This design was run with a modified .lib file in place of the original IHP SG13G2 PDK's. Gate delays, capacitances and power were changed (see the excerpt below), so these are not the results of the original IHP SG13G2. The PDK's .lef, .gds and wire RC files are unchanged.

$ cat config.mk
export PLATFORM = ihp-sg13g2
export DESIGN_NAME = decode_stage_flat
export DESIGN_NICKNAME = d
export VERILOG_FILES = /design/src/rtl/decode_stage_pkg.sv /design/src/rtl/decode_stage_if.sv /design/src/rtl/decode_stage_instr_decoder.sv /design/src/rtl/decode_stage.sv /design/src/flat_wrapper.sv
export SDC_FILE = /design/constraint.sdc
export NUM_CORES = 1
export LEC_CHECK = 0
export ABC_AREA = 0
export BUFFER_PORTS_ARGS = -buffer_cell sg13g2_buf_4
export CORE_MARGIN = 20
export CORE_UTILIZATION = 45
export CTS_CLUSTER_DIAMETER = 60
export DETAILED_ROUTE_END_ITERATION = 10
export LIB_FILES = /design/modified/sg13g2_stdcell_typ_1p20V_25C.lib
export PLACE_DENSITY = 0.9
export SLEW_MARGIN = 20
export SYNTH_ARGS = -nofsm -noshare
export SYNTH_HDL_FRONTEND = slang
export SYNTH_SLANG_ARGS = --single-unit
$ cat constraint.sdc
create_clock -name clk -period 1 [get_ports clk]
set_input_delay 0.15 -clock clk [delete_from_list [all_inputs] [get_ports clk]]
set_output_delay 0.15 -clock clk [all_outputs]
set_load 0.005 [all_outputs]
$ cat src/rtl/decode_stage_pkg.sv
// Shared types for the decode stage: instruction kinds, opcodes, the ALU
// control word and the decoded-instruction record.
package decode_pkg;

  localparam logic [6:0] OPC_RRR = 7'h33;
  localparam logic [6:0] OPC_RRI = 7'h13;

  typedef enum logic [1:0] {
    KIND_RRR     = 2'd0,
    KIND_RRI     = 2'd1,
    KIND_ILLEGAL = 2'd2
  } kind_e;

  typedef enum logic [2:0] {
    CORE_OP_ADD   = 3'd0,
    CORE_OP_AND   = 3'd1,
    CORE_OP_OR    = 3'd2,
    CORE_OP_XOR   = 3'd3,
    CORE_OP_SLT   = 3'd4,
    CORE_OP_SLTU  = 3'd5,
    CORE_OP_SHIFT = 3'd6
  } core_op_e;

  typedef enum logic [1:0] {
    UNARY_OP_ID  = 2'd0,
    UNARY_OP_NEG = 2'd1,
    UNARY_OP_NOT = 2'd2
  } unary_op_e;

  typedef enum logic [1:0] {
    SHIFT_SHL = 2'd0,
    SHIFT_SRL = 2'd1,
    SHIFT_SRA = 2'd2
  } shift_e;

  typedef struct packed {
    shift_e dir;
    logic   en;
  } s_shift;

  typedef struct packed {
    core_op_e  core_op;
    unary_op_e op_a;
    unary_op_e op_b;
    s_shift    shift;
    unary_op_e op_out;
  } s_control;

  typedef struct packed {
    kind_e       kind;
    logic [4:0]  rs;
    logic [4:0]  rq;
    logic [4:0]  rd;
    logic [11:0] imm;
    s_control    alu_config;
  } s_decoded;

  localparam s_control CTRL_NOP = '{
    core_op: CORE_OP_ADD,
    op_a:    UNARY_OP_ID,
    op_b:    UNARY_OP_ID,
    shift:   '{dir: SHIFT_SHL, en: 1'b0},
    op_out:  UNARY_OP_ID
  };

endpackage

$ cat src/rtl/decode_stage_if.sv
// Bus bundle of the decode stage: fetch handshake, register-file read ports,
// write-back snoop and the registered output slot towards the ALU.
interface decode_stage_if
  import decode_pkg::*;
#(
  parameter int XLEN  = 32,
  parameter int REG_W = 5
);
  logic             in_valid;
  logic             in_ready;
  logic [31:0]      instruction;
  logic [REG_W-1:0] reg_a_sel;
  logic [XLEN-1:0]  reg_a;
  logic [REG_W-1:0] reg_b_sel;
  logic [XLEN-1:0]  reg_b;
  logic             wb_en;
  logic [REG_W-1:0] wb_rd;
  logic [XLEN-1:0]  wb_data;
  logic             flush;
  logic             out_valid;
  logic             out_ready;
  logic [XLEN-1:0]  a;
  logic [XLEN-1:0]  b;
  s_control         control;
  logic [REG_W-1:0] rd;
  logic             illegal;
  logic             busy;

  // environment side: fetch, register file, write-back and ALU
  modport master (
    output in_valid, instruction, reg_a, reg_b, wb_en, wb_rd, wb_data, flush, out_ready,
    input  in_ready, reg_a_sel, reg_b_sel, out_valid, a, b, control, rd, illegal, busy
  );

  modport slave (
    input  in_valid, instruction, reg_a, reg_b, wb_en, wb_rd, wb_data, flush, out_ready,
    output in_ready, reg_a_sel, reg_b_sel, out_valid, a, b, control, rd, illegal, busy
  );
endinterface

$ cat src/rtl/decode_stage_instr_decoder.sv
// Purely combinational field extraction and ALU control generation for one
// 32-bit instruction word.
module instr_decoder
  import decode_pkg::*;
(
  input  logic [31:0] i_instruction,
  output s_decoded    o_decoded
);

  logic [6:0] w_opcode;
  logic [2:0] w_funct3;
  logic       w_alt;
  kind_e      w_kind;
  s_control   w_ctrl;

  assign w_opcode = i_instruction[6:0];
  assign w_funct3 = i_instruction[14:12];
  assign w_alt    = i_instruction[30];

  // opcode -> instruction kind
  always_comb begin
    w_kind = KIND_ILLEGAL;
    case (w_opcode)
      OPC_RRR: w_kind = KIND_RRR;
      OPC_RRI: w_kind = KIND_RRI;
      default: w_kind = KIND_ILLEGAL;
    endcase
  end

  // funct3/funct7 -> control word; subtract only exists in register form
  always_comb begin
    w_ctrl = CTRL_NOP;
    case (w_funct3)
      3'b000: begin
        if (w_kind == KIND_RRR && w_alt) begin
          w_ctrl.op_b = UNARY_OP_NEG;
        end else begin
          w_ctrl.op_b = UNARY_OP_ID;
        end
      end
      3'b001: begin
        w_ctrl.core_op = CORE_OP_SHIFT;
        w_ctrl.shift   = '{dir: SHIFT_SHL, en: 1'b1};
      end
      3'b010: w_ctrl.core_op = CORE_OP_SLT;
      3'b011: w_ctrl.core_op = CORE_OP_SLTU;
      3'b100: w_ctrl.core_op = CORE_OP_XOR;
      3'b101: begin
        w_ctrl.core_op = CORE_OP_SHIFT;
        if (w_alt) begin
          w_ctrl.shift = '{dir: SHIFT_SRA, en: 1'b1};
        end else begin
          w_ctrl.shift = '{dir: SHIFT_SRL, en: 1'b1};
        end
      end
      3'b110: w_ctrl.core_op = CORE_OP_OR;
      3'b111: w_ctrl.core_op = CORE_OP_AND;
      default: w_ctrl = CTRL_NOP;
    endcase
  end

  assign o_decoded.kind       = w_kind;
  assign o_decoded.rs         = i_instruction[19:15];
  assign o_decoded.rq         = i_instruction[24:20];
  assign o_decoded.rd         = i_instruction[11:7];
  assign o_decoded.imm        = i_instruction[31:20];
  assign o_decoded.alu_config = (w_kind == KIND_ILLEGAL) ? CTRL_NOP : w_ctrl;

endmodule

$ cat src/rtl/decode_stage.sv
// Decode/operand-fetch stage: forwards write-back data, selects the immediate
// and holds the result in a single valid/ready output slot.
module decode_stage
  import decode_pkg::*;
#(
  parameter int XLEN  = 32,
  parameter int NREG  = 32,
  parameter int REG_W = $clog2(NREG),
  parameter int IMM_W = 12
) (
  input logic           clk,
  input logic           nrst,
  decode_stage_if.slave bus
);

  // register 0 reads as zero and is never a forwarding target
  function automatic logic [XLEN-1:0] f_operand(
    input logic [REG_W-1:0] sel,
    input logic             wb_en,
    input logic [REG_W-1:0] wb_rd,
    input logic [XLEN-1:0]  wb_data,
    input logic [XLEN-1:0]  rf_data
  );
    if (sel == '0) begin
      return '0;
    end else if (wb_en && (wb_rd == sel)) begin
      return wb_data;
    end else begin
      return rf_data;
    end
  endfunction

  s_decoded         w_dec;
  logic [REG_W-1:0] w_sel_a;
  logic [REG_W-1:0] w_sel_b;
  logic [XLEN-1:0]  w_opa;
  logic [XLEN-1:0]  w_opb;
  logic [XLEN-1:0]  w_imm;
  logic             w_capture;

  logic [XLEN-1:0]  w_nxt_a;
  logic [XLEN-1:0]  w_nxt_b;
  s_control         w_nxt_ctrl;
  logic [REG_W-1:0] w_nxt_rd;
  logic             w_nxt_ill;

  logic             r_valid;
  logic [XLEN-1:0]  r_a;
  logic [XLEN-1:0]  r_b;
  s_control         r_ctrl;
  logic [REG_W-1:0] r_rd;
  logic             r_ill;

  instr_decoder u_instr_decoder (
    .i_instruction (bus.instruction),
    .o_decoded     (w_dec)
  );

  assign w_sel_a       = w_dec.rs[REG_W-1:0];
  assign w_sel_b       = w_dec.rq[REG_W-1:0];
  assign bus.reg_a_sel = w_sel_a;
  assign bus.reg_b_sel = w_sel_b;

  assign w_opa = f_operand(w_sel_a, bus.wb_en, bus.wb_rd, bus.wb_data, bus.reg_a);
  assign w_opb = f_operand(w_sel_b, bus.wb_en, bus.wb_rd, bus.wb_data, bus.reg_b);
  assign w_imm = {{(XLEN-IMM_W){w_dec.imm[IMM_W-1]}}, w_dec.imm[IMM_W-1:0]};

  assign bus.in_ready = !r_valid || bus.out_ready;
  assign w_capture    = bus.in_valid && bus.in_ready && !bus.flush;

  // slot contents for the instruction presented this cycle
  always_comb begin
    w_nxt_a    = '0;
    w_nxt_b    = '0;
    w_nxt_ctrl = CTRL_NOP;
    w_nxt_rd   = '0;
    w_nxt_ill  = 1'b0;
    case (w_dec.kind)
      KIND_RRR: begin
        w_nxt_a    = w_opa;
        w_nxt_b    = w_opb;
        w_nxt_ctrl = w_dec.alu_config;
        w_nxt_rd   = w_dec.rd[REG_W-1:0];
      end
      KIND_RRI: begin
        w_nxt_a    = w_opa;
        w_nxt_b    = w_imm;
        w_nxt_ctrl = w_dec.alu_config;
        w_nxt_rd   = w_dec.rd[REG_W-1:0];
      end
      default: begin
        w_nxt_ill = 1'b1;
      end
    endcase
  end

  // output slot: reset > flush > capture (also replaces a draining entry) > drain > hold
  always_ff @(posedge clk) begin
    if (!nrst) begin
      r_valid <= 1'b0;
      r_a     <= '0;
      r_b     <= '0;
      r_ctrl  <= CTRL_NOP;
      r_rd    <= '0;
      r_ill   <= 1'b0;
    end else if (bus.flush) begin
      r_valid <= 1'b0;
    end else if (w_capture) begin
      r_valid <= 1'b1;
      r_a     <= w_nxt_a;
      r_b     <= w_nxt_b;
      r_ctrl  <= w_nxt_ctrl;
      r_rd    <= w_nxt_rd;
      r_ill   <= w_nxt_ill;
    end else if (bus.out_ready) begin
      r_valid <= 1'b0;
    end else begin
      r_valid <= r_valid;
    end
  end

  assign bus.out_valid = r_valid;
  assign bus.a         = r_a;
  assign bus.b         = r_b;
  assign bus.control   = r_ctrl;
  assign bus.rd        = r_rd;
  assign bus.illegal   = r_ill;
  assign bus.busy      = r_valid && !bus.out_ready;

endmodule

$ cat src/flat_wrapper.sv
// flat-port wrapper written by rule: the top's interface ports become plain ports
module decode_stage_flat import decode_pkg::*;
#(
  parameter int XLEN  = 32,
  parameter int NREG  = 32,
  parameter int REG_W = $clog2(NREG),
  parameter int IMM_W = 12
)
  (clk, nrst, bus_in_valid, bus_instruction, bus_reg_a, bus_reg_b, bus_wb_en, bus_wb_rd, bus_wb_data, bus_flush, bus_out_ready, bus_in_ready, bus_reg_a_sel, bus_reg_b_sel, bus_out_valid, bus_a, bus_b, bus_control, bus_rd, bus_illegal, bus_busy);
  decode_stage_if #(.XLEN(XLEN), .REG_W(REG_W)) bus_i ();
  input logic clk;
  input logic nrst;
  input wire logic [$bits(bus_i.in_valid)-1:0] bus_in_valid;
  input wire logic [$bits(bus_i.instruction)-1:0] bus_instruction;
  input wire logic [$bits(bus_i.reg_a)-1:0] bus_reg_a;
  input wire logic [$bits(bus_i.reg_b)-1:0] bus_reg_b;
  input wire logic [$bits(bus_i.wb_en)-1:0] bus_wb_en;
  input wire logic [$bits(bus_i.wb_rd)-1:0] bus_wb_rd;
  input wire logic [$bits(bus_i.wb_data)-1:0] bus_wb_data;
  input wire logic [$bits(bus_i.flush)-1:0] bus_flush;
  input wire logic [$bits(bus_i.out_ready)-1:0] bus_out_ready;
  output wire logic [$bits(bus_i.in_ready)-1:0] bus_in_ready;
  output wire logic [$bits(bus_i.reg_a_sel)-1:0] bus_reg_a_sel;
  output wire logic [$bits(bus_i.reg_b_sel)-1:0] bus_reg_b_sel;
  output wire logic [$bits(bus_i.out_valid)-1:0] bus_out_valid;
  output wire logic [$bits(bus_i.a)-1:0] bus_a;
  output wire logic [$bits(bus_i.b)-1:0] bus_b;
  output wire logic [$bits(bus_i.control)-1:0] bus_control;
  output wire logic [$bits(bus_i.rd)-1:0] bus_rd;
  output wire logic [$bits(bus_i.illegal)-1:0] bus_illegal;
  output wire logic [$bits(bus_i.busy)-1:0] bus_busy;
  assign bus_i.in_valid = bus_in_valid;
  assign bus_i.instruction = bus_instruction;
  assign bus_i.reg_a = bus_reg_a;
  assign bus_i.reg_b = bus_reg_b;
  assign bus_i.wb_en = bus_wb_en;
  assign bus_i.wb_rd = bus_wb_rd;
  assign bus_i.wb_data = bus_wb_data;
  assign bus_i.flush = bus_flush;
  assign bus_i.out_ready = bus_out_ready;
  assign bus_in_ready = bus_i.in_ready;
  assign bus_reg_a_sel = bus_i.reg_a_sel;
  assign bus_reg_b_sel = bus_i.reg_b_sel;
  assign bus_out_valid = bus_i.out_valid;
  assign bus_a = bus_i.a;
  assign bus_b = bus_i.b;
  assign bus_control = bus_i.control;
  assign bus_rd = bus_i.rd;
  assign bus_illegal = bus_i.illegal;
  assign bus_busy = bus_i.busy;
  decode_stage #(.XLEN(XLEN), .NREG(NREG), .REG_W(REG_W), .IMM_W(IMM_W)) u_core (.clk(clk), .nrst(nrst), .bus(bus_i));
endmodule
$ cat ihp-sg13g2_excerpts/config.mk
# From ihp-sg13g2/config.mk (excerpt)
# A value set with ?= is a default, which the design's own settings replace.
export DONT_USE_CELLS += \
sg13g2_lgcp_1 \
sg13g2_sighold \
sg13g2_slgcp_1 \
sg13g2_dfrbp_2
export IO_PLACER_V ?= Metal2
export IO_PLACER_H ?= Metal3
export MIN_ROUTING_LAYER    ?= Metal2
export MAX_ROUTING_LAYER    ?= Metal5
$ cat ihp-sg13g2_excerpts/tech.lef
# From ihp-sg13g2/lef/sg13g2_tech.lef (excerpt)
LAYER Metal2
  TYPE ROUTING ;
  DIRECTION VERTICAL ;
  PITCH 0.48 ;
  WIDTH 0.20 ;
END Metal2
LAYER Metal3
  TYPE ROUTING ;
  DIRECTION HORIZONTAL ;
  PITCH 0.42 ;
  WIDTH 0.20 ;
END Metal3
LAYER Metal4
  TYPE ROUTING ;
  DIRECTION VERTICAL ;
  PITCH 0.48 ;
  WIDTH 0.20 ;
END Metal4
LAYER Metal5
  TYPE ROUTING ;
  DIRECTION HORIZONTAL ;
  PITCH 0.42 ;
  WIDTH 0.20 ;
END Metal5
# From ihp-sg13g2/lef/sg13g2_stdcell.lef (excerpt)
SITE CoreSite
  CLASS CORE ;
  SIZE 0.48 BY 3.78 ;
END CoreSite
$ cat ihp-sg13g2_excerpts/setRC.tcl
# From ihp-sg13g2/setRC.tcl (excerpt)
# kohm/um and pF/um, for estimates until the routed wires are extracted.
set_layer_rc -layer Metal2 -resistance 2.53519E-03 -capacitance 1.69121E-04
set_layer_rc -layer Metal3 -resistance 1.54329E-03 -capacitance 1.82832E-04
set_layer_rc -layer Metal4 -resistance 6.31424E-04 -capacitance 1.66454E-04
set_layer_rc -layer Metal5 -resistance 6.84051E-04 -capacitance 8.57431E-05
set_wire_rc -signal -resistance 2.07259E-03 -capacitance 1.73072E-04
set_wire_rc -clock -resistance 2.48603E-03 -capacitance 1.44812E-04
$ cat ihp-sg13g2_excerpts/modified/cells.lib
/* modified .lib (not the original values) */
/* Excerpt of the modified library that the flow read. It holds, for a selection of cell families,
   the type with the most total area after synthesis of the first run. It also covers part of the
   worst setup path after synthesis of the first run. Some of that path's arcs have their delay
   table, with only the index points near the path's slews and loads. Where several tables fit an
   arc's edges, the slowest sets its delay; tables that set no delay on this path are left out.
   Further tables are examples, with their first few index points only. Everything else is left out.
   */
/* /design/modified/sg13g2_stdcell_typ_1p20V_25C.lib (modified) */
library (sg13g2_stdcell_typ_1p20V_25C) {
  delay_model : table_lookup;
  capacitive_load_unit (1,pf);
  leakage_power_unit : "1pW";
  time_unit : "1ns";
  voltage_unit : "1V";
  nom_voltage : 1.2;
  power_lut_template (POWER_7x7ds1) {
    variable_1 : input_transition_time;
    variable_2 : total_output_net_capacitance;
  }
  lu_table_template (TIMING_DELAY_7x7ds1) {
    variable_1 : input_net_transition;
    variable_2 : total_output_net_capacitance;
  }
  power_lut_template (passive_POWER_7x1ds1) {
    variable_1 : input_transition_time;
  }
  cell (sg13g2_a221oi_1) {
    area : 14.5152;
    cell_leakage_power : 108.921;
    pin (Y) {
      direction : "output";
      function : "!((A1*A2)+(B1*B2)+C1)";
      timing () {
        related_pin : "A1";
        timing_sense : negative_unate;
        timing_type : combinational;
        when : "(A2 * B1 * !B2 * !C1)";
        cell_rise (TIMING_DELAY_7x7ds1) {
          index_1 ("0.0186, 0.0966");
          index_2 ("0.001, 0.0234");
          values ( \
            "0.10145, 0.291982", \
            "0.12838, 0.32091" \
          );
        }
      }
      internal_power () {
        related_pin : "C1";
        rise_power (POWER_7x7ds1) {
          index_1 ("0.0186, 0.0966");
          index_2 ("0.001, 0.0234, 0.039");
          values ( \
            "0.0032629, 0.00353647, 0.00353739", \
            "0.00313745, 0.00332724, 0.00335752" \
          );
        }
      }
    }
    pin (A1) {
      direction : "input";
      capacitance : 0.00287755;
      rise_capacitance : 0.00285301;
      fall_capacitance : 0.00290209;
    }
    pin (A2) {
      direction : "input";
      capacitance : 0.0029124;
      rise_capacitance : 0.00295924;
      fall_capacitance : 0.00286556;
    }
    pin (B1) {
      direction : "input";
      capacitance : 0.00283679;
      rise_capacitance : 0.00282872;
      fall_capacitance : 0.00284486;
    }
    pin (B2) {
      direction : "input";
      capacitance : 0.00292997;
      rise_capacitance : 0.00299269;
      fall_capacitance : 0.00286726;
    }
    pin (C1) {
      direction : "input";
      capacitance : 0.00277022;
      rise_capacitance : 0.00284537;
      fall_capacitance : 0.00269508;
    }
  }
  cell (sg13g2_and4_1) {
    area : 14.5152;
    cell_leakage_power : 113.932;
    pin (X) {
      direction : "output";
      function : "(A*B*C*D)";
      timing () {
        related_pin : "A";
        timing_sense : positive_unate;
        timing_type : combinational;
        cell_rise (TIMING_DELAY_7x7ds1) {
          index_1 ("0.0186, 0.0966");
          index_2 ("0.001, 0.0234");
          values ( \
            "0.0955777, 0.165186", \
            "0.120842, 0.191027" \
          );
        }
      }
    }
    pin (A) {
      direction : "input";
      capacitance : 0.00232237;
      rise_capacitance : 0.00230927;
      fall_capacitance : 0.00233548;
    }
    pin (B) {
      direction : "input";
      capacitance : 0.00244587;
      rise_capacitance : 0.00247965;
      fall_capacitance : 0.00241208;
    }
    pin (C) {
      direction : "input";
      capacitance : 0.00244137;
      rise_capacitance : 0.00248427;
      fall_capacitance : 0.00239846;
    }
    pin (D) {
      direction : "input";
      capacitance : 0.00244917;
      rise_capacitance : 0.00250132;
      fall_capacitance : 0.002397;
    }
  }
  cell (sg13g2_buf_1) {
    area : 7.2576;
    cell_leakage_power : 100.388;
    pin (X) {
      direction : "output";
      function : "A";
    }
    pin (A) {
      direction : "input";
      capacitance : 0.00176544;
      rise_capacitance : 0.00178833;
      fall_capacitance : 0.00174256;
    }
  }
  cell (sg13g2_buf_4) {
    area : 14.5152;
    pin (X) {
      direction : "output";
      function : "A";
      timing () {
        related_pin : "A";
        timing_sense : positive_unate;
        timing_type : combinational;
        cell_fall (TIMING_DELAY_7x7ds1) {
          index_1 ("0.0186, 0.0966");
          index_2 ("0.001, 0.0936, 0.156");
          values ( \
            "0.0618202, 0.12538, 0.160438", \
            "0.0988466, 0.163404, 0.198619" \
          );
        }
      }
    }
    pin (A) {
      direction : "input";
      capacitance : 0.00288768;
      rise_capacitance : 0.00301018;
      fall_capacitance : 0.00276519;
    }
  }
  cell (sg13g2_buf_8) {
    area : 23.5872;
    pin (X) {
      direction : "output";
      function : "A";
      timing () {
        related_pin : "A";
        timing_sense : positive_unate;
        timing_type : combinational;
        cell_fall (TIMING_DELAY_7x7ds1) {
          index_1 ("0.0186, 0.0966");
          index_2 ("0.001, 0.1872, 0.312");
          values ( \
            "0.0624104, 0.127298, 0.162659", \
            "0.099196, 0.165281, 0.200702" \
          );
        }
      }
    }
    pin (A) {
      direction : "input";
      capacitance : 0.00668131;
      rise_capacitance : 0.0067929;
      fall_capacitance : 0.00656972;
    }
  }
  cell (sg13g2_dfrbpq_1) {
    area : 48.9888;
    cell_leakage_power : 357.361;
    pin (Q) {
      direction : "output";
      function : "IQ";
      timing () {
        related_pin : "CLK";
        timing_sense : non_unate;
        timing_type : rising_edge;
        cell_rise (TIMING_DELAY_7x7ds1) {
          index_1 ("0.0186, 0.0966");
          index_2 ("0.001, 0.0234");
          values ( \
            "0.10004, 0.141796", \
            "0.124085, 0.166209" \
          );
        }
      }
    }
    pin (CLK) {
      direction : "input";
      capacitance : 0.0025758;
      rise_capacitance : 0.0027615;
      fall_capacitance : 0.00235916;
      internal_power () {
        rise_power (passive_POWER_7x1ds1) {
          index_1 ("0.0186, 0.0966");
          values ( \
            "0.00972118, 0.00938124" \
          );
        }
      }
    }
    pin (D) {
      direction : "input";
      capacitance : 0.00132025;
      rise_capacitance : 0.00131086;
      fall_capacitance : 0.00132964;
    }
    pin (RESET_B) {
      direction : "input";
      capacitance : 0.00473059;
      rise_capacitance : 0.00473983;
      fall_capacitance : 0.00472289;
    }
    ff (IQ,IQN) {
      clear : "RESET_B'";
      clocked_on : "CLK";
      next_state : "D";
    }
  }
  cell (sg13g2_inv_1) {
    area : 5.4432;
    cell_leakage_power : 63.0032;
    pin (Y) {
      direction : "output";
      function : "!(A)";
      timing () {
        related_pin : "A";
        timing_sense : negative_unate;
        timing_type : combinational;
        cell_rise (TIMING_DELAY_7x7ds1) {
          index_1 ("0.0186, 0.0966, 0.174");
          index_2 ("0.001, 0.0234");
          values ( \
            "0.0224155, 0.0925376", \
            "0.0434184, 0.138843", \
            "0.0539106, 0.175523" \
          );
        }
      }
    }
    pin (A) {
      direction : "input";
      capacitance : 0.0026954;
      rise_capacitance : 0.00274405;
      fall_capacitance : 0.00264677;
    }
  }
  cell (sg13g2_mux2_1) {
    area : 18.144;
    cell_leakage_power : 174.901;
    pin (X) {
      direction : "output";
      function : "(!S*A0)+(S*A1)";
      timing () {
        related_pin : "A0";
        timing_sense : positive_unate;
        timing_type : combinational;
        cell_rise (TIMING_DELAY_7x7ds1) {
          index_1 ("0.0186, 0.0966");
          index_2 ("0.001, 0.0234");
          values ( \
            "0.0676534, 0.128128", \
            "0.0980647, 0.158824" \
          );
        }
      }
    }
    pin (A0) {
      direction : "input";
      capacitance : 0.00211322;
      rise_capacitance : 0.00214549;
      fall_capacitance : 0.00208094;
    }
    pin (A1) {
      direction : "input";
      capacitance : 0.0021923;
      rise_capacitance : 0.00222444;
      fall_capacitance : 0.00216016;
    }
    pin (S) {
      direction : "input";
      capacitance : 0.00383824;
      rise_capacitance : 0.00387341;
      fall_capacitance : 0.00380306;
    }
  }
  cell (sg13g2_nand2_1) {
    area : 7.2576;
    cell_leakage_power : 83.683;
    pin (Y) {
      direction : "output";
      function : "!(A*B)";
      timing () {
        related_pin : "A";
        timing_sense : negative_unate;
        timing_type : combinational;
        cell_rise (TIMING_DELAY_7x7ds1) {
          index_1 ("0.0186, 0.0966");
          index_2 ("0.001, 0.0234");
          values ( \
            "0.0149939, 0.0573278", \
            "0.0288457, 0.0854786" \
          );
        }
      }
      internal_power () {
        related_pin : "B";
        rise_power (POWER_7x7ds1) {
          index_1 ("0.0186, 0.0966, 0.174");
          index_2 ("0.001, 0.0234, 0.039");
          values ( \
            "0.00276214, 0.00297105, 0.0029361", \
            "0.00254612, 0.00277829, 0.00278565", \
            "0.00271086, 0.00269097, 0.00274352" \
          );
        }
      }
    }
    pin (A) {
      direction : "input";
      capacitance : 0.00207787;
      rise_capacitance : 0.0021079;
      fall_capacitance : 0.00204784;
    }
    pin (B) {
      direction : "input";
      capacitance : 0.00214425;
      rise_capacitance : 0.00222914;
      fall_capacitance : 0.00205934;
    }
  }
  cell (sg13g2_nor3_1) {
    area : 9.072;
    cell_leakage_power : 90.3299;
    pin (Y) {
      direction : "output";
      function : "!(A+B+C)";
      timing () {
        related_pin : "A";
        timing_sense : negative_unate;
        timing_type : combinational;
        cell_rise (TIMING_DELAY_7x7ds1) {
          index_1 ("0.0186, 0.0966");
          index_2 ("0.001, 0.0234, 0.039");
          values ( \
            "0.0652516, 0.234262, 0.350321", \
            "0.086989, 0.257536, 0.373959" \
          );
        }
      }
    }
    pin (A) {
      direction : "input";
      capacitance : 0.00237867;
      rise_capacitance : 0.0023464;
      fall_capacitance : 0.00241094;
    }
    pin (B) {
      direction : "input";
      capacitance : 0.00238759;
      rise_capacitance : 0.00237999;
      fall_capacitance : 0.00239519;
    }
    pin (C) {
      direction : "input";
      capacitance : 0.00229002;
      rise_capacitance : 0.00235118;
      fall_capacitance : 0.00222886;
    }
  }
  cell (sg13g2_o21ai_1) {
    area : 9.072;
    cell_leakage_power : 112.71;
    pin (Y) {
      direction : "output";
      function : "!((A1+A2)*B1)";
      timing () {
        related_pin : "A1";
        timing_sense : negative_unate;
        timing_type : combinational;
        cell_rise (TIMING_DELAY_7x7ds1) {
          index_1 ("0.0186, 0.0966");
          index_2 ("0.001, 0.0234");
          values ( \
            "0.0454522, 0.152066", \
            "0.0648368, 0.174102" \
          );
        }
      }
    }
    pin (A1) {
      direction : "input";
      capacitance : 0.00300068;
      rise_capacitance : 0.00308312;
      fall_capacitance : 0.00291824;
    }
    pin (A2) {
      direction : "input";
      capacitance : 0.00297313;
      rise_capacitance : 0.00313951;
      fall_capacitance : 0.00280676;
    }
    pin (B1) {
      direction : "input";
      capacitance : 0.00285657;
      rise_capacitance : 0.00293666;
      fall_capacitance : 0.00277648;
    }
  }
  cell (sg13g2_or2_1) {
    area : 9.072;
    cell_leakage_power : 65.4901;
    pin (X) {
      direction : "output";
      function : "(A+B)";
      timing () {
        related_pin : "A";
        timing_sense : positive_unate;
        timing_type : combinational;
        cell_fall (TIMING_DELAY_7x7ds1) {
          index_1 ("0.0186, 0.0966");
          index_2 ("0.001, 0.0234, 0.039");
          values ( \
            "0.102001, 0.173114, 0.212744", \
            "0.134297, 0.206314, 0.24598" \
          );
        }
      }
    }
    pin (A) {
      direction : "input";
      capacitance : 0.00246875;
      rise_capacitance : 0.0024593;
      fall_capacitance : 0.00247819;
    }
    pin (B) {
      direction : "input";
      capacitance : 0.00229712;
      rise_capacitance : 0.00234896;
      fall_capacitance : 0.00224527;
    }
  }
  cell (sg13g2_or3_1) {
    area : 12.7008;
    pin (X) {
      direction : "output";
      function : "(A+B+C)";
      timing () {
        related_pin : "B";
        timing_sense : positive_unate;
        timing_type : combinational;
        cell_fall (TIMING_DELAY_7x7ds1) {
          index_1 ("0.0186, 0.0966");
          index_2 ("0.001, 0.0234, 0.039");
          values ( \
            "0.140918, 0.223403, 0.265026", \
            "0.171899, 0.25468, 0.296751" \
          );
        }
      }
    }
    pin (A) {
      direction : "input";
      capacitance : 0.00259423;
      rise_capacitance : 0.00260481;
      fall_capacitance : 0.00258366;
    }
    pin (B) {
      direction : "input";
      capacitance : 0.00252763;
      rise_capacitance : 0.00256438;
      fall_capacitance : 0.00249088;
    }
    pin (C) {
      direction : "input";
      capacitance : 0.00240308;
      rise_capacitance : 0.00249939;
      fall_capacitance : 0.00230678;
    }
  }
  cell (sg13g2_or4_1) {
    area : 14.5152;
    pin (X) {
      direction : "output";
      function : "(A+B+C+D)";
      timing () {
        related_pin : "B";
        timing_sense : positive_unate;
        timing_type : combinational;
        cell_fall (TIMING_DELAY_7x7ds1) {
          index_1 ("0.0186, 0.0966");
          index_2 ("0.001, 0.0234");
          values ( \
            "0.199458, 0.295084", \
            "0.228636, 0.324435" \
          );
        }
      }
    }
    pin (A) {
      direction : "input";
      capacitance : 0.00258785;
      rise_capacitance : 0.00260102;
      fall_capacitance : 0.00257468;
    }
    pin (B) {
      direction : "input";
      capacitance : 0.00249715;
      rise_capacitance : 0.00253225;
      fall_capacitance : 0.00246206;
    }
    pin (C) {
      direction : "input";
      capacitance : 0.00246439;
      rise_capacitance : 0.00251537;
      fall_capacitance : 0.00241342;
    }
    pin (D) {
      direction : "input";
      capacitance : 0.00238229;
      rise_capacitance : 0.00248657;
      fall_capacitance : 0.00227801;
    }
  }
  cell (sg13g2_tiehi) {
    area : 7.2576;
    cell_leakage_power : 32.517;
    pin (L_HI) {
      direction : "output";
      function : "1";
    }
  }
  cell (sg13g2_xnor2_1) {
    area : 14.5152;
    cell_leakage_power : 140.232;
    pin (Y) {
      direction : "output";
      function : "!(A^B)";
      timing () {
        related_pin : "A";
        timing_sense : non_unate;
        timing_type : combinational;
        cell_rise (TIMING_DELAY_7x7ds1) {
          index_1 ("0.0186, 0.0966");
          index_2 ("0.001, 0.0234");
          values ( \
            "0.0337256, 0.115577", \
            "0.0508014, 0.135521" \
          );
        }
      }
    }
    pin (A) {
      direction : "input";
      capacitance : 0.00387904;
      rise_capacitance : 0.00390194;
      fall_capacitance : 0.00385613;
    }
    pin (B) {
      direction : "input";
      capacitance : 0.00351093;
      rise_capacitance : 0.00352563;
      fall_capacitance : 0.00349624;
    }
  }
}
Results with the modified .lib:
; ---- Cells and area after synthesis of the first run, for the excerpt's cell types
[synth_cell_usage]
columns = cell_type, count, total_area_um2
row1 = dfrbpq_1, 78, 3821.1
row2 = a221oi_1, 64, 929.0
row3 = nand2_1, 62, 450.0
row4 = buf_1, 55, 399.2
row5 = nor3_1, 34, 308.4
row6 = inv_1, 43, 234.1
row7 = and4_1, 11, 159.7
row8 = o21ai_1, 15, 136.1
row9 = or2_1, 14, 127.0
row10 = mux2_1, 6, 108.9
row11 = xnor2_1, 6, 87.1
row12 = buf_8, 2, 47.2
row13 = buf_4, 3, 43.5
row14 = or4_1, 1, 14.5
row15 = or3_1, 1, 12.7
row16 = tiehi, 1, 7.3
row17 = other types (15), 172, 1602.0
row18 = all cells, 568, 8487.6

; ---- Worst setup path after synthesis of the first run, arc by arc
; Ideal clock, no wire load.
[synth_path_start]
path_type = input port to flip-flop
input_arrival_ns = 0.1500
[synth_path_arcs]
columns = cell_type, arc, edge_in_out, input_transition_ns, load_cap_pF, arc_delay_ns
row1 = or2_1, A -> X, fall -> fall, 0.0000, 0.0072, 0.1140
row2 = or3_1, B -> X, fall -> fall, 0.0438, 0.0028, 0.1574
row3 = buf_4, A -> X, fall -> fall, 0.0371, 0.0187, 0.0828
row4 = or4_1, B -> X, fall -> fall, 0.0296, 0.0028, 0.2111
row5 = buf_4, A -> X, fall -> fall, 0.0455, 0.0160, 0.0849
row6 = buf_8, A -> X, fall -> fall, 0.0279, 0.0290, 0.0766
row7 = a221oi_1, A1 -> Y, fall -> rise, 0.0264, 0.0013, 0.1068
[synth_capture]
arrival_ns = 0.9836
t_required_ns = 0.9125
slack_ns = -0.0712

Results with the modified .lib:
==> key figures, run 1 <==
STA
  • Worst slew margin: 0.908
  • WHS: 30.2 ps
  • Slew Limit Fails: 0
  • Max-fanout violation count: 1
  • Worst Tran Pin Value: between 200 and 250 ps
  • Hold Vio Cnt, Final: 0
  • Final Skew: roughly 3.9 ps
  • TNS Setup: 0 ps
  • Final Cycle Share: 0.946
  • Unrepaired setup endpoints after global routing: yes
  • Fin crit period: about 950 ps
  • Fmax: between 1000 and 1500 MHz
  • Final setup viols: 0

Finish
  • Antenna Cells: 0
  • Nets: around 1,100
  • Register area: roughly 0.0038 mm^2
  • Final Util: 0.753
  • Multi-input logic area: approximately 0.0038 mm^2
  • Commonest non-fill, non-tap cell in the layout: buf_4
  • Layout filler cell count: ~770
  • Area grow syn2layout: 60.5%
  • Most frequent cells in the layout: 233 x buf_4, 94 x a21oi_1, 85 x buf_1
  • Ratio of cells with drive above 1 in the final layout: 0.294

Synthesis
  • Post-synth cell types: 31
  • Syn Inst Count: between 500 and 600
  • Avg Cell Area, Syn: between 10 and 15 um^2
  • Post-synth top area share: 0.450
  • Sequential element share of the synthesized area: 0.450
  • Mapped Area: roughly 0.0085 mm^2
  • Synth warnings: 1
  • Area contributors post-synth: dfrbpq_1 45%, a221oi_1 11%, a21oi_1 10%
  • Most area-hungry cell type in the Yosys netlist: dfrbpq_1
  • #FFs+latches synth: 78

Detailed routing
  • Wire length per cell: about 29 um
  • Pre-antenna DRT Iters: 5
  • Final WL: between 20,000 and 30,000 um
  • Total number of vias: between 5,000 and 6,000
  • Final ANT Viol Nets: 0
  • Iter 0 DRT Violations: just under 400
  • Drt drc: 0
  • Via-per-instance ratio: 5.87

Job
  • Max Cap Violations: 0

Setup path
  • Worst EP required: about 1200 ps
  • CP max FO: 8
  • Arrival time at the worst endpoint: between 1000 and 1500 ps
  • Startpoint types: flop
  • WS Path Type: reg2reg
  • CP endpoint kind: flop

Die
  • Tap Count: 0
  • Initial core utilization: 0.469
  • Die ar.: approximately 0.031 mm^2
  • Die Y-Extent: around 180 um
  • Core Box Area: approximately 0.018 mm^2
  • IO Pins: roughly 230
  • Die span in x: ~180 um
  • Rows: 35

Clocking
  • CTS tree: built
  • Worst skew pair latency: around 300 ps
  • Setup Buffers After CTS: 0
  • Clock Sinks: between 70 and 80
  • H-tree levels: 4
  • Root Driver: buf_4
  • Number of buffers created by CTS: 17
  • CTS clk-pin slew, worst paths: 30 ps
  • Clk buf depth: 2

Power and ir drop
  • Pwr dens: around 560 mW/mm^2
  • Worst VDD drop: 11.2 mV
  • Leakage: roughly 280 nW

GRT
  • Vias in the first global route: between 5,000 and 6,000
  • Total GRT Usage: 0.117
  • Initial antenna violation count: 0
  • GRT overflow: 0
  • Largest net degree at the start of global routing: 17
  • First-pass GRT wire length: about 41,000 um

Status
  • Status: finished, violations left
  • Failing checks: fanout limit

Placed design
  • Hpwl dp: about 23,000 um
  • PortBufs: 228
  • RePlAce Congestion: between 0.6 and 0.7

Min path
  • Hold/Removal Path Class: in2reg
[kinds of logic after synthesis]
kind of cell           synth area share
AO/OA/AOI/OAI                     0.231
XOR/XNOR                         0.0171
AND/OR/NAND/NOR                   0.189
flip-flops                        0.450
multiplexers                     0.0128
buffers and inverters            0.0981
other                           0.00171
[routing by layer]
metal	wire, um	track usage	vias up
Metal1	-	-	2834
Metal2	14500	0.311	2633
Metal3	11600	0.168	259
Metal4	1700	0.00828	5
Metal5	21	0	-
[flip-flops by register name, indices dropped and copies added, names as in the netlist]
register,flops
u_core.bus.a,32
u_core.bus.b,32
u_core.bus.control,7
u_core.bus.rd,5
u_core.bus.illegal,1
u_core.bus.out_valid,1
[final timing paths]
| kind | end | from | slack [ps] | cells after the start |
|---|---|---|---|---|
| worst min-delay path | u_core.bus.b[28] | bus_reg_b[28] | 30 | 3 |
| worst max register to register | u_core.bus.a[7] | u_core.bus.out_valid | 50 | 8 |
| worst min register to register | u_core.bus.control[2] | u_core.bus.control[2] | 200 | 2 |
| worst max-delay path | u_core.bus.a[7] | u_core.bus.out_valid | 50 | 8 |
[worst max-delay path, cell delays in order, from the launching register on]
cell and delay [ps]:
dfrbpq_1 120, nand2b_1 50, nand2_1 70, buf_4 130
buf_4 110, buf_4 110, buf_2 100, a21oi_1 80
nor3_1 90
[area by class of cell]
class,count,share of cell area
tie,83,0.0442
inverter,43,0.0172
clock inverter,2,0.000799
clock buffer,17,0.0288
multi-input combinational,373,0.280
sequential,78,0.280
timing repair buffer,380,0.348
[power breakdown]
part           internal [W]  switching [W]
registers           0.00372     0.00000363
clock network       0.00194       0.000769
logic              0.000757       0.000397
[timing repair]
| action | 4_1_cts | 5_1_grt |
|---|---|---|
| resized for setup | 1 | 11 |
| hold buffers | 23 | 3 |
| endpoints found under the setup margin | 4 | 30 |
| hold endpoints to repair | 23 | 3 |
| pin swaps | 0 | 0 |
[cells in the mapped netlist]
cell type and n:
buf_8 2, nand3_1 16, nor2_1 14, and4_1 11, nand2_1 62, dfrbpq_1 78, tielo 1, xnor2_1 6
buf_2 12, buf_1 55, xor2_1 4, nor4_1 13, or2_1 14, or3_1 1, nor2b_1 3, a21oi_1 94
or4_1 1, o21ai_1 15, inv_1 43, and2_1 4, a221oi_1 64, a22oi_1 3, tiehi 1, mux2_1 6
a21o_1 1, nor3_1 34, buf_4 3, nand4_1 2, nor3_2 1, nand2b_1 3, and3_1 1
[per-stage QoR]
stage	power (W)	instance area, um^2	instances	setup slack (ps)
finish	0.00759	13600	976	54.1
global route	0.00779	13600	976	-9.21
CTS	0.00756	13500	973	0.911
detailed placement	0.00478	12800	931	-184
global placement	0.00475	12800	931	-121
floorplan	0.00411	9090	649	-36.3
(Power assumes the default switching activity.)
==> run 2: changes to the inputs <==
--- a/config.mk
+++ b/config.mk
@@ -12,7 +12,8 @@
 export CTS_CLUSTER_DIAMETER = 60
 export DETAILED_ROUTE_END_ITERATION = 10
 export LIB_FILES = /design/modified/sg13g2_stdcell_typ_1p20V_25C.lib
-export PLACE_DENSITY = 0.9
+export PLACE_DENSITY = 0.78
+export SKIP_LAST_GASP = 1
 export SLEW_MARGIN = 20
 export SYNTH_ARGS = -nofsm -noshare
 export SYNTH_HDL_FRONTEND = slang
Results with the modified .lib:
==> key figures, run 2 (synthesized netlist as in run 1, its figures left out) <==
Status
  • Status: finished, violations left
  • Failing checks: fanout limit

Job
  • Max Cap Violations: 0 (unchanged)

Setup path
  • CP max stage delay: 280 ps (+150 ps)
  • Startpoint types: flop
  • CP endpoint kind: flop
  • Reg2reg end: u_core.bus.b[23]
  • CP max FO: 8 (unchanged)
  • Arrival time at the worst endpoint: 1140 ps (about the same)
  • WS Path Type: reg2reg
  • RR Startpoint: u_core.bus.out_valid
  • R2R Setup Slk: 50 ps (about the same)
  • Worst EP required: 1200 ps (about the same)
  • Reg2Reg Depth: 6 (-2)
  • Critical-path top delay cell: or4_1
  • Crit-path cells: nand2b_1, nand2_1, or4_1, buf_4, buf_1, a221oi_1

Die
  • Core Box Area: 0.0181 mm^2 (unchanged)
  • Die span in x: 177 um (unchanged)
  • Die Y-Extent: 177 um (unchanged)
  • Rows: 35 (unchanged)
  • Initial core utilization: 0.469 (unchanged)
  • Die ar.: 0.0314 mm^2 (unchanged)
  • Tap Count: 0 (unchanged)
  • IO Pins: 234 (unchanged)

Detailed routing
  • DR WL Metal4: 1580 um (-6.8%)
  • Iter 0 DRT Violations: 458 (+16%)
  • Pre-antenna DRT Iters: 5 (unchanged)
  • Total number of vias: 5,650 (-1.4%)
  • Via-per-instance ratio: 5.78 (-1.6%)
  • Metal3 WL: 11,900 um (+2.0%)
  • Final ANT Viol Nets: 0 (unchanged)
  • Final WL: 28,000 um (+0.27%)
  • Drt drc: 0 (unchanged)
  • Wl on Metal2: 14,500 um (-0.17%)
  • Wire length per cell: 28.6 um (about the same)

Clocking
  • Setup Buffers After CTS: 0 (unchanged)
  • Clk buf depth: 2 (unchanged)
  • CTS clk-pin slew, worst paths: 30 ps (about the same)
  • Clock Sinks: 78 (unchanged)
  • Root Driver: buf_4
  • CTS tree: built
  • Worst skew pair latency: 290 ps (about the same)
  • H-tree levels: 4 (unchanged)
  • Number of buffers created by CTS: 17 (unchanged)

Finish
  • Layout filler cell count: 811 (+5.1%)
  • Register area: 0.00382 mm^2 (unchanged)
  • Ratio of cells with drive above 1 in the final layout: 0.293 (-0.000601)
  • Multi-input logic area: 0.00382 mm^2 (unchanged)
  • Nets: 1,117 (+0.18%)
  • Commonest non-fill, non-tap cell in the layout: buf_4
  • Final Util: 0.754 (+0.00170)
  • Final Instance Area: 0.0137 mm^2 (+0.23%)
  • Antenna Cells: 0 (unchanged)
  • Area grow syn2layout: 60.9%
  • Most frequent cells in the layout: 235 x buf_4, 94 x a21oi_1, 88 x buf_1

Power and ir drop
  • Pwr dens: 557 mW/mm^2 (about the same)
  • Leakage: 278 nW (-1.7%)
  • Worst VDD drop: 25.2 mV (+120%)
  • Total chip power: 0.00761 W (+0.28%)

STA
  • Unrepaired setup endpoints after global routing: yes
  • Fmax: 1050 MHz (-0.21%)
  • Final Skew: 3.60 ps (-0.316 ps)
  • Max-fanout violation count: 1 (unchanged)
  • Slew Limit Fails: 0 (unchanged)
  • Worst Tran Pin Value: 284 ps (+53.9 ps)
  • Worst slew margin: 0.887 (-0.0215)
  • Hold Vio Cnt, Final: 0 (unchanged)
  • Fin crit period: 948 ps (+1.96 ps)
  • Final setup viols: 0 (unchanged)
  • Setup ws final: 52.1 ps (-1.96 ps)
  • Final Cycle Share: 0.948 (+0.00196)

Placed design
  • RePlAce Congestion: 0.597 (-4.5%)
  • Cell Area, Placed: 0.0128 mm^2 (+0.20%)
  • PortBufs: 228 (unchanged)
  • Worst slack, placed: -179 ps (+4.67 ps)
  • Hpwl dp: 23,200 um (-0.59%)

Min path
  • HP Start: bus_reg_b[10]
  • Worst Hold Path Cells: 3 (unchanged)
  • Hold/Removal Path Class: in2reg
  • Min-Delay Endpoint: u_core.bus.b[10]

GRT
  • Largest net degree at the start of global routing: 17 (unchanged)
  • Vias in the first global route: 5,726 (+0.97%)
  • First-pass GRT wire length: 41,400 um (+1.0%)
  • Initial antenna violation count: 0 (unchanged)
  • Total GRT Usage: 0.118 (+0.000570)
  • GRT overflow: 0 (unchanged)
==> run 2: cell count changes in the layout (fill, tap and decap cells not counted) <==
cell and change:
dlygate4sd3_1 -1, buf_8 +1, buf_1 +3, buf_2 -3, buf_4 +2
==> run 2: area by class of cell <==
class | count | area share
Clock inverter | 2 | 0.000797
Clock buffer | 17 | 0.0287
Tie cell | 83 | 0.0441
Timing Repair Buffer | 382 | 0.350
Sequential cell | 78 | 0.280
Inverter | 43 | 0.0171
Multi-Input combinational cell | 373 | 0.280
==> run 2: critical path, delay by kind of cell (launching register included) <==
family	cells	cell delay, ps
AOI/OAI and AO/OA	1	160
DFF	1	110
buffers and inverters	2	210
and+or+nand+nor	3	370
==> run 2: how the worst max path moves through the flow <==
stage | start | endpoint | slack [ps] | depth (start not counted)
6_report | u_core.bus.out_valid | u_core.bus.b[23] | 50 | 6
3_5_place_dp | bus_wb_rd[0] | u_core.bus.a[5] | -180 | 9
3_3_place_gp | bus_wb_rd[0] | u_core.bus.a[24] | -140 | 8
4_1_cts | u_core.bus.out_valid | u_core.bus.b[23] | 5 | 8
2_1_floorplan | bus_instruction[2] | u_core.bus.b[15] | -40 | 7
5_1_grt | u_core.bus.out_valid | u_core.bus.a[17] | -20 | 8
==> run 2: where the power goes <==
part           total [W]  switching [W]  internal, W
clock network    0.00272       0.000788      0.00194
logic            0.00116       0.000398     0.000759
registers        0.00373     0.00000346      0.00372
total            0.00761        0.00119      0.00642
==> run 2: metal layers <==
metal / share of wire / GRT usage / vias to the layer above
Metal5: 0 / 0 / -
Metal4: 0.057 / 0.00581 / 0
Metal1: - / - / 2833
Metal3: 0.42 / 0.174 / 233
Metal2: 0.52 / 0.309 / 2584
==> run 2: repair_timing <==
action                                  CTS  global route
hold endpoints to repair                 21             4
hold buffers                             21             4
endpoints found under the setup margin    0            21
gates resized for setup                   0            13
==> run 2: stage by stage <==
step | hold slack, ps | std cells | setup TNS (ps)
after floorplan | 185 | 649 | -720
after global placement | 188 | 934 | -6640
after detailed placement | 192 | 934 | -8520
after CTS | 1.85 | 974 | 0
after global routing | -1.31 | 978 | -45.4
final | 18.0 | 978 | 0
==> run 3: changes to the inputs <==
==> constraint.sdc (replaced) <==
create_clock -name clk -period 0.8 [get_ports clk]
set_input_delay 0.12 -clock clk [delete_from_list [all_inputs] [get_ports clk]]
set_output_delay 0.12 -clock clk [all_outputs]
set_load 0.005 [all_outputs]
Results with the modified .lib:
==> key figures, run 3 (synthesized netlist as in run 1, its figures left out) <==
Status
  • Status: finished, violations left
  • Failing checks: fanout limit, setup timing

Setup path
  • Arrival time at the worst endpoint: 1060 ps (-80 ps)
  • CP endpoint kind: flop
  • Startpoint types: primary input
  • CP max FO: 8 (unchanged)
  • Worst EP required: 1000 ps (-200 ps)
  • WS Path Type: in2reg

STA
  • Final Cycle Share: 1.07
  • Hold Vio Cnt, Final: 0 (unchanged)
  • Setup ws final: -54.9 ps (-107 ps)
  • Slew Limit Fails: 0 (unchanged)
  • Fmax: about 1200 MHz
  • Fin crit period: between 800 and 900 ps
  • Worst slew margin: 0.922 (+0.0352)
  • Final setup viols: 43 (+43)
  • Max-fanout violation count: 1 (unchanged)
  • Unrepaired setup endpoints after global routing: yes
  • Worst Tran Pin Value: 196 ps (-88.4 ps)
  • Final Skew: 6.60 ps (+3.00 ps)

GRT
  • First-pass GRT wire length: 41,800 um (+0.80%)
  • GRT overflow: 0 (unchanged)
  • Initial antenna violation count: 0 (unchanged)
  • Total GRT Usage: 0.119 (+0.000601)
  • Largest net degree at the start of global routing: 17 (unchanged)
  • Vias in the first global route: 5,786 (+1.0%)

Power and ir drop
  • Leakage: 271 nW (-2.7%)
  • Clk pwr share: 0.351 (-0.007)
  • Worst VDD drop: 15.5 mV (-38%)
  • Comb pwr share: 0.166 (+0.014)
  • Seq pwr share: 0.482 (-0.008)
  • Pwr dens: 662 mW/mm^2 (+19%)
  • Sw frac: 0.157 (+0.000607)
  • Total chip power: 0.00966 W (+27%)
  • NetSw: 0.00152 W (+27%)
  • Cell-internal power: 0.00814 W (+27%)

Finish
  • Area grow syn2layout: 71.9%
  • Commonest non-fill, non-tap cell in the layout: buf_4
  • Ratio of cells with drive above 1 in the final layout: 0.357 (+0.0630)
  • Nets: 1,146 (+2.6%)
  • Most frequent cells in the layout: 240 x buf_4, 86 x a21oi_1, 83 x buf_1
  • Final Instance Area: 0.0146 mm^2 (+6.8%)
  • Final Util: 0.806 (+0.0515)
  • Antenna Cells: 0 (unchanged)
  • Layout filler cell count: 700 (-14%)
  • Non-Filler Instances: 1,007 (+3.0%)

Die
  • Tap Count: 0 (unchanged)
  • Die Y-Extent: 177 um (unchanged)
  • Die ar.: 0.0314 mm^2 (unchanged)
  • Initial core utilization: 0.469 (unchanged)
  • IO Pins: 234 (unchanged)
  • Core Box Area: 0.0181 mm^2 (unchanged)
  • Die span in x: 177 um (unchanged)
  • Rows: 35 (unchanged)

Detailed routing
  • Pre-antenna DRT Iters: 5 (unchanged)
  • Via-per-instance ratio: 5.85 (+1.3%)
  • Total number of vias: 5,891 (+4.3%)
  • Final ANT Viol Nets: 0 (unchanged)
  • Iter 0 DRT Violations: 384 (-16%)
  • Final WL: 29,100 um (+4.1%)
  • Wire length per cell: 28.9 um (+1.1%)
  • Drt drc: 0 (unchanged)

Clocking
  • Clock Sinks: 78 (unchanged)
  • Worst skew pair latency: 300 ps (about the same)
  • Number of buffers created by CTS: 17 (unchanged)
  • H-tree levels: 4 (unchanged)
  • Clk buf depth: 2 (unchanged)
  • Root Driver: buf_4
  • CTS tree: built
  • CTS clk-pin slew, worst paths: 30 ps (about the same)

Placed design
  • RePlAce Congestion: 0.623 (+4.4%)
  • Cell Area, Placed: 0.0129 mm^2 (+0.91%)
  • PortBufs: 228 (unchanged)
  • Hpwl dp: 23,500 um (+1.3%)
  • DP Cell Count: 946 (+1.3%)

Min path
  • Hold/Removal Path Class: in2reg

Job
  • Max Cap Violations: 0 (unchanged)
## run 3: what timing repair did
item	4_1_cts	5_1_grt
resized for setup	34	70
pin swaps	5	19
hold endpoints to repair	26	1
endpoints found under the setup margin	72	73
setup buffers	2	12
hold buffers	27	1
## run 3: final timing paths
check                                     startpoint                to  slack, ps  cells past startpoint
worst min-delay path                 bus_wb_data[15]  u_core.bus.b[15]         20                      3
worst max-delay path              bus_instruction[2]  u_core.bus.b[21]        -50                      6
worst max register to register  u_core.bus.out_valid   u_core.bus.a[3]        -30                      8
worst min register to register      u_core.bus.rd[3]  u_core.bus.rd[3]        200                      2
## run 3: area by class of cell
cell class / instances / area, um^2 / area share
clock buffer: 17 / 392 / 0.0269
clock inverter: 2 / 10.9 / 0.000746
inverter: 43 / 247 / 0.0169
multi-input combinational: 373 / 4080 / 0.280
sequential: 78 / 3820 / 0.262
tie: 83 / 602 / 0.0413
timing repair buffer: 411 / 5430 / 0.372
## run 3: power by group through the flow
stage / clock network [W] / logic, W / registers [W]
4_1_cts: 0.00343 / 0.00148 / 0.00466
2_1_floorplan: 0 / 0.000438 / 0.00470
5_1_grt: 0.00358 / 0.00170 / 0.00465
3_3_place_gp: 0 / 0.00129 / 0.00470
3_5_place_dp: 0 / 0.00131 / 0.00470
6_report: 0.00339 / 0.00161 / 0.00466
## run 3: worst max-delay path: stages
cell and delay (ps):
buf_8 60, or2_1 130, or3_1 160, or4_1 310, buf_4 130, a221oi_1 150
## run 3: metal layers
| metal | global-route usage | routed length, um |
|---|---|---|
| Metal5 | 0 | 0 |
| Metal4 | 0.00610 | 1650 |
| Metal3 | 0.177 | 12200 |
| Metal2 | 0.307 | 15300 |
## run 3: metrics by stage
stage,worst slack (ps),setup TNS (ps),hold slack [ps]
global route,-90.3,-3510,2.64
floorplan,-206,-7920,161
detailed placement,-350,-19840,192
global placement,-309,-18190,187
finish,-54.9,-1000,23.1
CTS,-36.9,-574,5.41
